===== src/rtl/alp_seq_if.sv =====
// ---------------------------------------------------------------------------
// alp_seq_if
// Bus between an operand source / result sink and alp_seq_unit.
// Optional feature macro: ALP_ABORT_EN (adds the ABORT request line).
//
// Signals (master = requester, slave = alp_seq_unit):
//   START    request, sampled by the unit only in IDLE or DONE
//   OP[2:0]  000 ADD 001 SUB 010 MUL 011 DIV 100 AND 101 OR 110 XOR 111 PASSB
//   A, B     W-bit two's complement operands
//   ABORT    (ALP_ABORT_EN only) cancel a MUL/DIV in progress
//   RES_LO   result low / quotient
//   RES_HI   product high / remainder / zero
//   BUSY     operation in progress
//   DONE     one-cycle completion strobe
//   NFLAG, ZFLAG, OVF, ERR  result status
// ---------------------------------------------------------------------------
interface alp_seq_if #(
    parameter int W = 8
);
    logic         START;
    logic [2:0]   OP;
    logic [W-1:0] A;
    logic [W-1:0] B;
`ifdef ALP_ABORT_EN
    logic         ABORT;
`endif
    logic [W-1:0] RES_LO;
    logic [W-1:0] RES_HI;
    logic         BUSY;
    logic         DONE;
    logic         NFLAG;
    logic         ZFLAG;
    logic         OVF;
    logic         ERR;

    modport master (
`ifdef ALP_ABORT_EN
        output ABORT,
`endif
        output START, OP, A, B,
        input  RES_LO, RES_HI, BUSY, DONE, NFLAG, ZFLAG, OVF, ERR
    );

    modport slave (
`ifdef ALP_ABORT_EN
        input  ABORT,
`endif
        input  START, OP, A, B,
        output RES_LO, RES_HI, BUSY, DONE, NFLAG, ZFLAG, OVF, ERR
    );
endinterface


===== src/rtl/alp_seq_unit.sv =====
// ---------------------------------------------------------------------------
// alp_seq_unit
// Multi-cycle W-bit arithmetic/logic unit: single-cycle ADD/SUB/logic,
// radix-2 Booth signed multiply (W iterations) and signed restoring divide
// (W iterations on magnitudes plus one sign fix-up cycle).
// Optional feature macro: ALP_ABORT_EN (ABORT cancels MUL/DIV/FIX).
//
// Ports:
//   CLK   rising-edge clock
//   CLR   asynchronous active-high reset (state IDLE, all outputs 0)
//   bus   alp_seq_if slave modport: START/OP/A/B in, results and flags out
// ---------------------------------------------------------------------------
module alp_seq_unit #(
    parameter int W = 8
) (
    input  logic       CLK,
    input  logic       CLR,
    alp_seq_if.slave   bus
);
    localparam int CW = $clog2(W + 1);

    localparam logic [2:0] OP_ADD   = 3'b000;
    localparam logic [2:0] OP_SUB   = 3'b001;
    localparam logic [2:0] OP_MUL   = 3'b010;
    localparam logic [2:0] OP_DIV   = 3'b011;
    localparam logic [2:0] OP_AND   = 3'b100;
    localparam logic [2:0] OP_OR    = 3'b101;
    localparam logic [2:0] OP_XOR   = 3'b110;

    localparam logic [W-1:0] MIN_V = {1'b1, {(W-1){1'b0}}};

    typedef enum logic [2:0] {
        S_IDLE, S_EXEC, S_MUL, S_DIV, S_FIX, S_DONE
    } state_t;

    state_t              state_q;
    logic [CW-1:0]       cnt_q;
    logic [2:0]          op_q;
    logic signed [W-1:0] a_q;
    logic signed [W-1:0] b_q;
    // MUL: Booth accumulator; DIV: partial remainder (top bit unused there)
    logic signed [W:0]   acc_q;
    // MUL: multiplier shifting out; DIV: dividend magnitude -> quotient
    logic [W-1:0]        q_q;
    logic                qm1_q;

    logic [W-1:0]        res_lo_q;
    logic [W-1:0]        res_hi_q;
    logic                busy_q;
    logic                done_q;
    logic                n_q;
    logic                z_q;
    logic                ovf_q;
    logic                err_q;

    function automatic logic [W-1:0] f_neg(input logic [W-1:0] x);
        return ~x + 1'b1;
    endfunction

    // Magnitude as unsigned, so -2^(W-1) maps to 2^(W-1) without loss
    function automatic logic [W-1:0] f_abs(input logic [W-1:0] x);
        return x[W-1] ? f_neg(x) : x;
    endfunction

    // Signed overflow of x + y given the wrapped sum s
    function automatic logic f_add_ovf(input logic [W-1:0] x,
                                       input logic [W-1:0] y,
                                       input logic [W-1:0] s);
        return (x[W-1] == y[W-1]) && (s[W-1] != x[W-1]);
    endfunction

    logic signed [W:0]   m_ext;
    logic signed [W:0]   booth_sum;
    logic signed [W:0]   booth_acc_d;
    logic [W-1:0]        booth_q_d;
    logic [W-1:0]        dvs_mag;
    logic [W:0]          div_shift;
    logic [W:0]          div_rem_d;
    logic [W-1:0]        div_q_d;
    logic [W-1:0]        exec_lo_d;
    logic                exec_ovf_d;
    logic [W-1:0]        quot_d;
    logic [W-1:0]        rem_d;
    logic                div_ovf_d;
    logic                last_iter;

    always_comb begin
        // Booth step: add/subtract multiplicand, then arithmetic shift of
        // {ACC,Q,Q-1}; ACC is one bit wider so -2^(W-1) survives negation.
        m_ext     = {a_q[W-1], a_q};
        booth_sum = acc_q;
        case ({q_q[0], qm1_q})
            2'b01:   booth_sum = acc_q + m_ext;
            2'b10:   booth_sum = acc_q - m_ext;
            default: booth_sum = acc_q;
        endcase
        booth_acc_d = booth_sum >>> 1;
        booth_q_d   = {booth_sum[0], q_q[W-1:1]};

        // Restoring step: shift next dividend bit into the remainder and
        // subtract the divisor only if it fits.
        dvs_mag   = f_abs(b_q);
        div_shift = {acc_q[W-1:0], q_q[W-1]};
        if (div_shift >= {1'b0, dvs_mag}) begin
            div_rem_d = div_shift - {1'b0, dvs_mag};
            div_q_d   = {q_q[W-2:0], 1'b1};
        end else begin
            div_rem_d = div_shift;
            div_q_d   = {q_q[W-2:0], 1'b0};
        end

        // Single-cycle ops; the fall-through value doubles as the
        // divide-by-zero quotient.
        exec_ovf_d = 1'b0;
        case (op_q)
            OP_ADD: begin
                exec_lo_d  = a_q + b_q;
                exec_ovf_d = f_add_ovf(a_q, b_q, exec_lo_d);
            end
            OP_SUB: begin
                exec_lo_d  = a_q - b_q;
                exec_ovf_d = f_add_ovf(a_q, ~b_q, exec_lo_d);
            end
            OP_AND:  exec_lo_d = a_q & b_q;
            OP_OR:   exec_lo_d = a_q | b_q;
            OP_XOR:  exec_lo_d = a_q ^ b_q;
            OP_MUL,
            OP_DIV:  exec_lo_d = '1;
            default: exec_lo_d = b_q;
        endcase

        // Sign fix-up: quotient truncates toward zero, remainder follows A
        quot_d    = (a_q[W-1] ^ b_q[W-1]) ? f_neg(q_q) : q_q;
        rem_d     = a_q[W-1] ? f_neg(acc_q[W-1:0]) : acc_q[W-1:0];
        div_ovf_d = (a_q == MIN_V) && (b_q == {W{1'b1}});
        last_iter = (cnt_q == CW'(W - 1));
    end

    always_ff @(posedge CLK or posedge CLR) begin
        if (CLR) begin
            state_q  <= S_IDLE;
            cnt_q    <= '0;
            op_q     <= '0;
            a_q      <= '0;
            b_q      <= '0;
            acc_q    <= '0;
            q_q      <= '0;
            qm1_q    <= 1'b0;
            res_lo_q <= '0;
            res_hi_q <= '0;
            busy_q   <= 1'b0;
            done_q   <= 1'b0;
            n_q      <= 1'b0;
            z_q      <= 1'b0;
            ovf_q    <= 1'b0;
            err_q    <= 1'b0;
        end else begin
            case (state_q)
                S_IDLE, S_DONE: begin
                    done_q  <= 1'b0;
                    state_q <= S_IDLE;
                    if (bus.START) begin
                        op_q   <= bus.OP;
                        a_q    <= bus.A;
                        b_q    <= bus.B;
                        cnt_q  <= '0;
                        acc_q  <= '0;
                        qm1_q  <= 1'b0;
                        ovf_q  <= 1'b0;
                        err_q  <= 1'b0;
                        busy_q <= 1'b1;
                        case (bus.OP)
                            OP_MUL: begin
                                state_q <= S_MUL;
                                q_q     <= bus.B;
                            end
                            OP_DIV: begin
                                if (bus.B != '0) begin
                                    state_q <= S_DIV;
                                    q_q     <= f_abs(bus.A);
                                end else begin
                                    state_q <= S_EXEC;
                                end
                            end
                            default: state_q <= S_EXEC;
                        endcase
                    end
                end

                S_EXEC: begin
                    state_q <= S_DONE;
                    busy_q  <= 1'b0;
                    done_q  <= 1'b1;
                    if (op_q == OP_DIV) begin
                        // only a zero divisor reaches EXEC as DIV
                        res_lo_q <= '1;
                        res_hi_q <= a_q;
                        n_q      <= 1'b1;
                        z_q      <= 1'b0;
                        err_q    <= 1'b1;
                    end else begin
                        res_lo_q <= exec_lo_d;
                        res_hi_q <= '0;
                        n_q      <= exec_lo_d[W-1];
                        z_q      <= (exec_lo_d == '0);
                        ovf_q    <= exec_ovf_d;
                    end
                end

                S_MUL: begin
`ifdef ALP_ABORT_EN
                    if (bus.ABORT) begin
                        state_q <= S_IDLE;
                        busy_q  <= 1'b0;
                    end else
`endif
                    begin
                        acc_q <= booth_acc_d;
                        q_q   <= booth_q_d;
                        qm1_q <= q_q[0];
                        cnt_q <= cnt_q + 1'b1;
                        if (last_iter) begin
                            state_q  <= S_DONE;
                            busy_q   <= 1'b0;
                            done_q   <= 1'b1;
                            res_hi_q <= booth_acc_d[W-1:0];
                            res_lo_q <= booth_q_d;
                            n_q      <= booth_acc_d[W-1];
                            z_q      <= ({booth_acc_d[W-1:0], booth_q_d} == '0);
                        end
                    end
                end

                S_DIV: begin
`ifdef ALP_ABORT_EN
                    if (bus.ABORT) begin
                        state_q <= S_IDLE;
                        busy_q  <= 1'b0;
                    end else
`endif
                    begin
                        acc_q <= $signed(div_rem_d);
                        q_q   <= div_q_d;
                        cnt_q <= cnt_q + 1'b1;
                        if (last_iter) begin
                            state_q <= S_FIX;
                        end
                    end
                end

                S_FIX: begin
`ifdef ALP_ABORT_EN
                    if (bus.ABORT) begin
                        state_q <= S_IDLE;
                        busy_q  <= 1'b0;
                    end else
`endif
                    begin
                        state_q <= S_DONE;
                        busy_q  <= 1'b0;
                        done_q  <= 1'b1;
                        if (div_ovf_d) begin
                            res_lo_q <= MIN_V;
                            res_hi_q <= '0;
                            n_q      <= 1'b1;
                            z_q      <= 1'b0;
                            ovf_q    <= 1'b1;
                        end else begin
                            res_lo_q <= quot_d;
                            res_hi_q <= rem_d;
                            n_q      <= quot_d[W-1];
                            z_q      <= (quot_d == '0);
                        end
                    end
                end

                default: begin
                    state_q <= S_IDLE;
                    busy_q  <= 1'b0;
                    done_q  <= 1'b0;
                end
            endcase
        end
    end

    assign bus.RES_LO = res_lo_q;
    assign bus.RES_HI = res_hi_q;
    assign bus.BUSY   = busy_q;
    assign bus.DONE   = done_q;
    assign bus.NFLAG  = n_q;
    assign bus.ZFLAG  = z_q;
    assign bus.OVF    = ovf_q;
    assign bus.ERR    = err_q;

endmodule

===== src/flat_wrapper.sv =====
// flat-port wrapper written by rule: the top's interface ports become plain ports
module alp_seq_unit_flat 
#(
    parameter int W = 8
)
  (CLK, CLR, bus_START, bus_OP, bus_A, bus_B, bus_RES_LO, bus_RES_HI, bus_BUSY, bus_DONE, bus_NFLAG, bus_ZFLAG, bus_OVF, bus_ERR);
  alp_seq_if #(.W(W)) bus_i ();
  input  logic CLK;
  input  logic CLR;
  input wire logic [$bits(bus_i.START)-1:0] bus_START;
  input wire logic [$bits(bus_i.OP)-1:0] bus_OP;
  input wire logic [$bits(bus_i.A)-1:0] bus_A;
  input wire logic [$bits(bus_i.B)-1:0] bus_B;
  output wire logic [$bits(bus_i.RES_LO)-1:0] bus_RES_LO;
  output wire logic [$bits(bus_i.RES_HI)-1:0] bus_RES_HI;
  output wire logic [$bits(bus_i.BUSY)-1:0] bus_BUSY;
  output wire logic [$bits(bus_i.DONE)-1:0] bus_DONE;
  output wire logic [$bits(bus_i.NFLAG)-1:0] bus_NFLAG;
  output wire logic [$bits(bus_i.ZFLAG)-1:0] bus_ZFLAG;
  output wire logic [$bits(bus_i.OVF)-1:0] bus_OVF;
  output wire logic [$bits(bus_i.ERR)-1:0] bus_ERR;
  assign bus_i.START = bus_START;
  assign bus_i.OP = bus_OP;
  assign bus_i.A = bus_A;
  assign bus_i.B = bus_B;
  assign bus_RES_LO = bus_i.RES_LO;
  assign bus_RES_HI = bus_i.RES_HI;
  assign bus_BUSY = bus_i.BUSY;
  assign bus_DONE = bus_i.DONE;
  assign bus_NFLAG = bus_i.NFLAG;
  assign bus_ZFLAG = bus_i.ZFLAG;
  assign bus_OVF = bus_i.OVF;
  assign bus_ERR = bus_i.ERR;
  alp_seq_unit #(.W(W)) u_core (.CLK(CLK), .CLR(CLR), .bus(bus_i));
endmodule

===== config.mk =====
export PLATFORM = asap7
export DESIGN_NAME = alp_seq_unit_flat
export DESIGN_NICKNAME = d
export VERILOG_FILES = /design/src/rtl/alp_seq_if.sv /design/src/rtl/alp_seq_unit.sv /design/src/flat_wrapper.sv
export SDC_FILE = /design/constraint.sdc
export NUM_CORES = 1
export LEC_CHECK = 0
export CORE_AREA = 1 1 20.4 20.6
export CORNER = WC
export CTS_BUF_LIST = BUFx8_ASAP7_75t_R
export DETAILED_ROUTE_END_ITERATION = 10
export DIE_AREA = 0 0 21.4 21.6
export DONT_BUFFER_PORTS = 1
export SYNTH_ARGS = -nofsm -noshare
export SYNTH_HDL_FRONTEND = slang
export SYNTH_SLANG_ARGS = --single-unit

===== constraint.sdc =====
# times in ps, capacitances in fF
create_clock -name CLK -period 928 [get_ports CLK]
set_input_delay 0 -clock CLK [delete_from_list [all_inputs] [get_ports CLK]]
set_output_delay 0 -clock CLK [all_outputs]
set_load 2 [all_outputs]

==> results of run 1 <==
==> area by class of cell <==
| cell class | count | area (sq um) | area share |
|---|---|---|---|
| Clock buffer | 10 | 1.75 | 0.0152 |
| Multi-Input combinational cell | 619 | 70.7 | 0.614 |
| Timing Repair Buffer | 90 | 6.58 | 0.0571 |
| Tie cell | 66 | 2.89 | 0.0251 |
| Clock inverter | 5 | 0.379 | 0.00329 |
| Sequential cell | 66 | 25.0 | 0.217 |
| Inverter | 81 | 3.63 | 0.0315 |
| Tap cell | 144 | 4.20 | 0.0365 |
==> state kept, by name, summed over array words and instances (netlist names) <==
signal / count
u_core.a_q: 8
u_core.acc_q: 9
u_core.b_q: 8
u_core.bus.BUSY: 1
u_core.bus.DONE: 1
u_core.bus.ERR: 1
u_core.bus.NFLAG: 1
u_core.bus.OVF: 1
u_core.bus.RES_HI: 8
u_core.bus.RES_LO: 8
u_core.bus.ZFLAG: 1
u_core.cnt_q: 4
u_core.op_q: 3
u_core.q_q: 8
u_core.qm1_q: 1
u_core.state_q: 3
==> worst max-delay path: cells and delay by family, from the launching register on <==
kind / cells / cell delay, ps
simple gates: 2 / 95
fa+ha+maj: 6 / 338
buf+inv: 1 / 44
compound gates: 6 / 247
flops: 1 / 99
==> through the flow <==
| stage | hold WS (ps) | cell area (sq um) | worst slack, ps | util |
|---|---|---|---|---|
| final | 4.01 | 115 | 74.5 | 0.306 |
| after floorplan | 14.8 | 107 | 60.8 | - |
| after CTS | 0.405 | 115 | 80.9 | 0.306 |
| after detailed placement | 15.3 | 109 | 80.3 | 0.289 |
| after global routing | 2.71 | 115 | 56.1 | 0.306 |
| after global placement | 15.0 | 109 | 90.0 | 0.289 |
==> cells by family after synthesis <==
family                     synth area share
and+or+nand+nor                       0.231
DFF                                   0.240
buffers and inverters                0.0795
adders and majority gates            0.0437
other                              0.000420
AOI/OAI and AO/OA                     0.307
xor gates and xnor gates             0.0975
==> routing by layer <==
| layer | GRT usage | part of all wire |
|---|---|---|
| M6 | 0 | 0 |
| M3 | 0.140 | 0.46 |
| M5 | 0.00912 | 0.011 |
| M7 | 0.00123 | 0.0017 |
| M4 | 0.0234 | 0.13 |
| M2 | 0.195 | 0.40 |
==> Yosys cell counts (6+ instances only) <==
master       number  share of area
XNOR2x2          55          0.085
NAND3x1           6         0.0092
AND2x2           42          0.035
AND3x1           40          0.034
NOR2x1           25          0.021
AO221x1          12          0.017
AOI21x1          19          0.021
NAND2x1          39          0.033
AO31x2            7          0.016
DFFASRHQNx1      66           0.24
FAx1             12          0.024
OAI21x1          10          0.011
INVx1            77          0.032
MAJx2            16          0.020
AND4x1           13          0.013
BUFx2            52          0.036
AO22x1            8          0.010
AO32x1           17          0.019
AO222x2           8          0.013
AOI22x1           7         0.0098
OR4x1            10         0.0098
OA22x2            6         0.0084
OA21x2           49          0.048
AO21x1           76          0.064
OA211x2          22          0.025
OR3x1            38          0.032
OR2x2            38          0.032
==> worst max path at each step <==
stage / to / slack, ps / cells past startpoint
global placement: u_core.bus.ZFLAG / 90 / 15
finish: u_core.bus.ZFLAG / 74 / 15
detailed placement: u_core.bus.ZFLAG / 80 / 15
floorplan: u_core.bus.ZFLAG / 61 / 16
CTS: u_core.bus.ZFLAG / 81 / 15
global route: u_core.bus.ZFLAG / 56 / 15
==> key figures, run 1 <==
Clock tree
  – Clk buf depth: 2
  – Clock transition at the registers of the reported paths: 24 ps
  – # H-tree levels: 3
  – CTS sink count: 66
  – Number of post-CTS setup repair buffers: 0
  – # hold bufs at CTS: 62
  – CTS tree: built
  – Root Driver: BUFx8
  – Skew-Pair Late Insertion Delay: 78 ps
  – CTS buffer count: 9
  – CTS resizes: 0

Timing
  – Final Hold Vio Count: 0
  – Fmax achieved: 1170 MHz
  – Tcrit/Tclk final: 0.920
  – Tmin final: 854 ps
  – Setup Skew: 5.62 ps
  – Unrepaired setup endpoints after global routing: false
  – Aggregate negative setup slack: 0 ps
  – Slew Viols, Final: 0
  – Tightest Pin Transition: 209 ps
  – Rel. slew slack: 0.346
  – Final setup fails: 0

Global route
  – Vias in the first global route: 7407
  – Maximum number of pins on one net before global-route repair: 38
  – Global-route wire length before repair: 4340 um
  – GRT Residual Overflow: 0
  – Total GRT Usage: 0.0753

Worst setup path
  – Crit. Startpoint: u_core.a_q[1]
  – Worst EP required: 978 ps
  – Crit Path Class: flop to flop
  – Worst path cell trace: INVx2 -> FAx1 -> MAJx2 -> MAJx2 -> MAJx2 -> MAJx2 -> FAx1 -> AO32x1 -> AO222x2 -> AOI21x1 -> NAND2x1 -> OR5x1 -> AOI211x1 -> OA21x2 -> AO31x2
  – R2r setup slk: 74 ps
  – RR Endpoint: u_core.bus.ZFLAG
  – Reg-to-Reg Start: u_core.a_q[1]
  – Slowest cell on crit path: DFFASRHQNx1
  – Slowest stage delay, CP: 99 ps
  – Setup crit end kind: flop
  – Worst Path Max Fanout: 7
  – Worst EP arrival: 903 ps
  – Crit path launch type: flop
  – R2R cell count: 15
  – Crit path top cell by count: MAJx2

Final layout
  – Filler-free cell count of the finished design: 1081
  – Synthesis-to-layout area growth: 10.7%
  – NumNets Final: 967
  – Share of cells above drive strength 1: 0.401
  – Commonest non-fill, non-tap cell in the layout: BUFx2
  – Diodes inserted: 0
  – Commonest non-fill, non-tap cells in the layout: BUFx2 (89), INVx1 (77), AO21x1 (76), DFFASRHQNx1 (66), TIEHIx1 (66)
  – # fillers: 1679

Routing
  – Avg WL per Cell: 2.69 um
  – DR iter-0 viols: 293
  – DR pass1 iterations: 4
  – M3 wire length: 1330 um
  – WL M4: 365 um
  – Vias per cell: 8.09
  – Antenna-violating nets left: 0
  – Detailed Route WL: 2910 um
  – DR vias: 8743
  – M2 Routed Length: 1180 um
  – Remaining DRCs: 0

Status
  – Status: complete, no violations

Synthesis
  – Seq/Total Area, Yosys: 0.240
  – Netlist cell types: 46
  – Post-synthesis register bit count: 66
  – Post-Syn Instances: 827
  – Avg Cell Area, Syn: 0.126 sq um
  – Async SR Flop Fraction: 1.00
  – Synth warnings: 1
  – Area of the mapped netlist: 104 sq um
  – Synth Flop Type: DFFASRHQNx1

Floorplan
  – Core area: 376 sq um
  – Starting Density: 0.277
  – Die span in y: 21.6 um
  – # IOs: 44
  – Die X: 21.4 um
  – Die footprint: 462 sq um
  – Site Rows: 72

Place
  – Hpwl dp: 2190 um
  – Routability cong.: 0.612
  – Placed cells: 1004
  – I/O Buffers: 0

Worst hold path
  – Min-delay src: bus_A[7]
  – Hold Path Sink: u_core.q_q[7]
  – Worst Hold Class: primary input to flop
  – Worst hold path stage count: 5

Run
  – Max-cap violations: 0
Power of run 1 is left out: the tool's default activity adds up to more than one toggle a clock period on the data nets, which glitch-free logic cannot reach.
==> run 2, diff against run 1 <==
Settings changed: CORE_AREA 1 1 20.4 20.6 to 1 1 15.7 26.9, DIE_AREA 0 0 21.4 21.6 to 0 0 16.7 27.9.
Clock period 928 ps to 755 ps, I/O delays scaled along.
==> key figures, run 2 (synthesis results as in run 1) <==
Clock tree
  – CTS tree: built
  – # H-tree levels: 3
  – CTS sink count: 66
  – Root Driver: BUFx8
  – Skew-Pair Late Insertion Delay: 80 ps
  – Clk buf depth: 2
  – CTS buffer count: 9
  – Clock transition at the registers of the reported paths: 25 ps

Timing
  – Aggregate negative setup slack: -108 ps
  – Setup ws final: -54.9 ps
  – Tightest Pin Transition: 232 ps
  – Fmax achieved: 1230 MHz
  – Tmin final: 810 ps
  – Unrepaired setup endpoints after global routing: true
  – Final setup fails: 5
  – Rel. slew slack: 0.274
  – Slew Viols, Final: 0
  – Tcrit/Tclk final: 1.07
  – Final Hold Vio Count: 0
  – Setup Skew: 5.75 ps

Worst setup path
  – Worst EP required: 803 ps
  – R2r setup slk: -55 ps
  – RR Endpoint: u_core.bus.ZFLAG
  – Worst path top cell family by delay: adder cells
  – Crit Path Class: flop to flop
  – Worst Path Max Fanout: 3
  – Worst path cell trace: NOR2x2 -> FAx1 -> MAJx2 -> MAJx2 -> MAJx2 -> MAJx2 -> FAx1 -> AO32x1 -> AO222x2 -> AOI21x1 -> NAND2x1 -> OR5x1 -> AOI211x1 -> OA21x2 -> AO31x2
  – Slowest stage delay, CP: 106 ps
  – CP bufs+invs: 0
  – Setup crit end kind: flop
  – R2R cell count: 15
  – Worst EP arrival: 858 ps
  – Reg-to-Reg Start: u_core.a_q[0]
  – Slowest cell on crit path: DFFASRHQNx1
  – Crit path launch type: flop
  – Crit path top cell by count: MAJx2

Floorplan
  – Die span in y: 27.9 um
  – # IOs: 44
  – Die footprint: 466 sq um
  – Starting Density: 0.277
  – Core area: 375 sq um
  – Die X: 16.7 um
  – Site Rows: 95

Worst hold path
  – Min-delay src: bus_OP[2]
  – Worst hold path stage count: 4
  – Worst Hold Class: primary input to flop
  – Hold Path Sink: u_core.state_q[1]

Final layout
  – NumNets Final: 1021
  – Fin area: 121 sq um
  – # fillers: 1800
  – Share of cells above drive strength 1: 0.438
  – Commonest non-fill, non-tap cell in the layout: BUFx2
  – Diodes inserted: 0
  – Commonest non-fill, non-tap cells in the layout: BUFx2 (139), AO21x1 (76), INVx1 (75), DFFASRHQNx1 (66), TIEHIx1 (66)
  – Synthesis-to-layout area growth: 16.3%
  – Max FFs per register: 9
  – Register bank with the most flops: u_core.acc_q

Run
  – Max-cap violations: 0

Routing
  – Avg WL per Cell: 2.68 um
  – Remaining DRCs: 0
  – Antenna-violating nets left: 0
  – Detailed Route WL: 3170 um
  – DR iter-0 viols: 208
  – DR pass1 iterations: 5
  – DR vias: 8760
  – Vias per cell: 7.41

Place
  – Placed Area: 114 sq um
  – I/O Buffers: 0
  – Hpwl dp: 2570 um
  – Routability cong.: 0.644

Global route
  – Global-route wire length before repair: 4590 um
  – Maximum number of pins on one net before global-route repair: 34
  – GRT Residual Overflow: 0
  – Total GRT Usage: 0.0815
  – Vias in the first global route: 7866

Status
  – Status: finished, violations left
  – Failing checks: setup timing
==> run 2: changes by cell type in the layout (fill, tap and decap cells not counted) <==
cell | previous run | this run
BUFx2 | 89 | 139
BUFx3 | 1 | 5
BUFx8 | 10 | 11
CKINVDCx5p33 | 0 | 1
INVx1 | 77 | 75
INVx3 | 2 | 4
INVx4 | 3 | 1
INVx5 | 0 | 1
NOR2x1 | 25 | 24
NOR2x2 | 0 | 1
==> run 2: what timing repair did <==
item	in CTS	in global routing
hold endpoints to repair	61	0
resized for setup	1	2
hold buffers	61	0
pin swaps	0	0
setup endpoints to repair	4	7
setup buffers	0	3
==> run 2: worst max path at each step <==
stage | startpoint | slack [ps] | cells after the start | end
after floorplan | u_core.b_q[0] | -71 | 16 | u_core.bus.ZFLAG
after global placement | u_core.b_q[0] | -43 | 15 | u_core.bus.ZFLAG
after detailed placement | u_core.b_q[0] | -50 | 15 | u_core.bus.ZFLAG
after CTS | u_core.b_q[0] | -52 | 15 | u_core.bus.ZFLAG
after global routing | u_core.a_q[0] | -74 | 15 | u_core.bus.ZFLAG
final | u_core.a_q[0] | -55 | 15 | u_core.bus.ZFLAG
==> run 2: area by class of cell <==
| cell class | instances | area (sq um) | area share |
|---|---|---|---|
| clock buffer | 11 | 1.92 | 0.0159 |
| clock inverter | 5 | 0.642 | 0.00530 |
| multi-input combinational | 619 | 70.8 | 0.585 |
| tap | 190 | 5.54 | 0.0458 |
| inverter | 81 | 3.67 | 0.0304 |
| sequential | 66 | 25.0 | 0.207 |
| tie | 66 | 2.89 | 0.0239 |
| timing repair buffer | 144 | 10.6 | 0.0873 |
==> run 2: through the flow <==
| step | setup WS (ps) | std cells | utilization | hold WS, ps |
|---|---|---|---|---|
| 2_1_floorplan | -70.8 | 892 | - | 14.8 |
| 3_5_place_dp | -49.8 | 1102 | 0.303 | 15.4 |
| 4_1_cts | -52.4 | 1179 | 0.322 | 1.85 |
| 6_report | -54.9 | 1182 | 0.322 | 4.15 |
| 5_1_grt | -74.4 | 1182 | 0.322 | 5.30 |
| 3_3_place_gp | -43.3 | 1102 | 0.303 | 15.2 |
==> run 2: tightest hold or removal path, delay by kind of cell <==
kind / cells / cell delay [ps]
AND/OR/NAND/NOR: 3 / 101
buffers and inverters: 1 / 6
==> run 2: routing by layer <==
metal / GRT usage / wire [um]
M2: 0.140 / 938
M3: 0.190 / 1780
M4: 0.0156 / 205
M5: 0.0471 / 246
M6: 0 / 0
M7: 0 / 0
Power of run 2 is left out for the same reason.
==> run 3, diff against run 2 <==
Settings changed: CORE_AREA 1 1 15.7 26.9 to 1 1 14.2 24.2, DIE_AREA 0 0 16.7 27.9 to 0 0 15.2 25.2, RECOVER_POWER from default to 100.
==> key figures, run 3 (synthesis results as in run 1) <==
Clock tree
  – Skew-Pair Late Insertion Delay: 80 ps
  – # H-tree levels: 3
  – CTS tree: built
  – Root Driver: BUFx8
  – CTS buffer count: 9
  – Clock transition at the registers of the reported paths: 25 ps
  – Clk buf depth: 2
  – CTS sink count: 66

Floorplan
  – Starting Density: 0.345
  – Site Rows: 85
  – Core area: 301 sq um
  – Die footprint: 383 sq um
  – Die span in y: 25.2 um
  – Die X: 15.2 um
  – # IOs: 44

Timing
  – Tightest Pin Transition: 291 ps
  – Final Hold Vio Count: 0
  – Fmax achieved: 1230 MHz
  – Tcrit/Tclk final: 1.08
  – Slew Viols, Final: 0
  – Unrepaired setup endpoints after global routing: true
  – Tmin final: 813 ps
  – Setup Skew: 5.39 ps
  – Aggregate negative setup slack: -74.2 ps
  – Rel. slew slack: 0.0895
  – Final setup fails: 3
  – Setup ws final: -57.5 ps

Routing
  – DR iter-0 viols: 218
  – DR vias: 8713
  – Remaining DRCs: 0
  – Avg WL per Cell: 2.68 um
  – Detailed Route WL: 3120 um
  – Vias per cell: 7.47
  – Antenna-violating nets left: 0
  – DR pass1 iterations: 4

Place
  – I/O Buffers: 0
  – Routability cong.: 0.648
  – Hpwl dp: 2500 um
  – Placed Area: 113 sq um
  – Placement Setup Slack: -65.4 ps

Global route
  – Global-route wire length before repair: 4520 um
  – Total GRT Usage: 0.0977
  – Maximum number of pins on one net before global-route repair: 42
  – Vias in the first global route: 7939
  – Layer with the highest usage: M3
  – M2 Use GR: 0.160
  – M3 GRT Util: 0.247
  – GRT Residual Overflow: 0
  – M4 usage: 0.0167

Final layout
  – Util after Layout: 0.402
  – Commonest non-fill, non-tap cells in the layout: BUFx2 (140), AO21x1 (76), INVx1 (75), DFFASRHQNx1 (66), TIEHIx1 (66)
  – NumNets Final: 1026
  – Commonest non-fill, non-tap cell in the layout: BUFx2
  – Register bank with the most flops: u_core.acc_q
  – Fin area: 121 sq um
  – Diodes inserted: 0
  – Max FFs per register: 9
  – Share of cells above drive strength 1: 0.441
  – Synthesis-to-layout area growth: 16.4%

Worst setup path
  – Worst path cell trace: NOR2x2 -> FAx1 -> MAJx2 -> MAJx2 -> MAJx2 -> MAJx2 -> FAx1 -> AO32x1 -> AO222x2 -> AOI21x1 -> NAND2x1 -> OR5x1 -> AOI211x1 -> OA21x2 -> AO31x2
  – Crit path launch type: flop
  – Worst EP arrival: 864 ps
  – Slowest cell on crit path: DFFASRHQNx1
  – Worst Path Max Fanout: 3
  – Slowest stage delay, CP: 108 ps
  – Crit path top cell by count: MAJx2
  – Crit Path Class: flop to flop
  – Setup crit end kind: flop
  – Worst EP required: 806 ps

Status
  – Failing checks: setup timing
  – Status: finished, violations left

Worst hold path
  – Worst Hold Class: primary input to flop

Run
  – Max-cap violations: 0
[run 3: changes by cell type in the layout (fill, tap and decap cells not counted), moves of 2 or more]
cell and delta:
AND2x2 -2, BUFx3 +3, AND2x4 +2, BUFx8 -2
[run 3: final cells by class]
| cell class | instances | area [sq um] |
|---|---|---|
| repair buffers | 149 | 11.2 |
| clock buffers | 9 | 1.57 |
| inverters | 81 | 3.67 |
| flip-flops and latches | 66 | 25.0 |
| tie cells | 66 | 2.89 |
| clock inverters | 7 | 0.846 |
| multi-input cells | 619 | 70.9 |
| fillers | 1584 | 180 |
| well taps | 170 | 4.96 |
[run 3: timing repair]
item	CTS	global route
pin swaps	0	10
hold buffers	62	0
endpoints found under the hold margin	67	0
setup buffers	1	7
endpoints found under the setup margin	3	7
[run 3: per-stage QoR]
stage | hold slack, ps | std cells
2_1_floorplan | 14.8 | 892
3_3_place_gp | 15.1 | 1082
3_5_place_dp | 15.3 | 1082
4_1_cts | 0.130 | 1161
5_1_grt | 3.34 | 1167
6_report | 7.00 | 1167
[run 3: layer usage]
layer | routed length (um) | share of wire
M2 | 909 | 0.29
M3 | 1870 | 0.60
M4 | 175 | 0.056
M5 | 132 | 0.042
M6 | 0 | 0
M7 | 31 | 0.0099
[run 3: critical path: cells and delay by family, from the launching register on]
kind                     cells  cell delay [ps]
AO/OA/AOI/OAI                6              252
AND/OR/NAND/NOR              3              125
adder cells (fa/ha/maj)      6              298
flip-flops                   1              108
[run 3: path summary, 6_finish.rpt]
kind	from	endpoint	slack (ps)	cells past startpoint
worst max-delay path	u_core.a_q[0]	u_core.bus.ZFLAG	-58	15
worst min-delay path	bus_START	u_core.bus.BUSY	7	4
worst max register to register	u_core.a_q[0]	u_core.bus.ZFLAG	-58	15
worst min register to register	u_core.bus.RES_HI[0]	u_core.bus.RES_HI[0]	85	1
max in group asynchronous	CLR	u_core.cnt_q[3]	617	4
min in group asynchronous	CLR	u_core.q_q[3]	43	4
Power of run 3 is left out for the same reason.
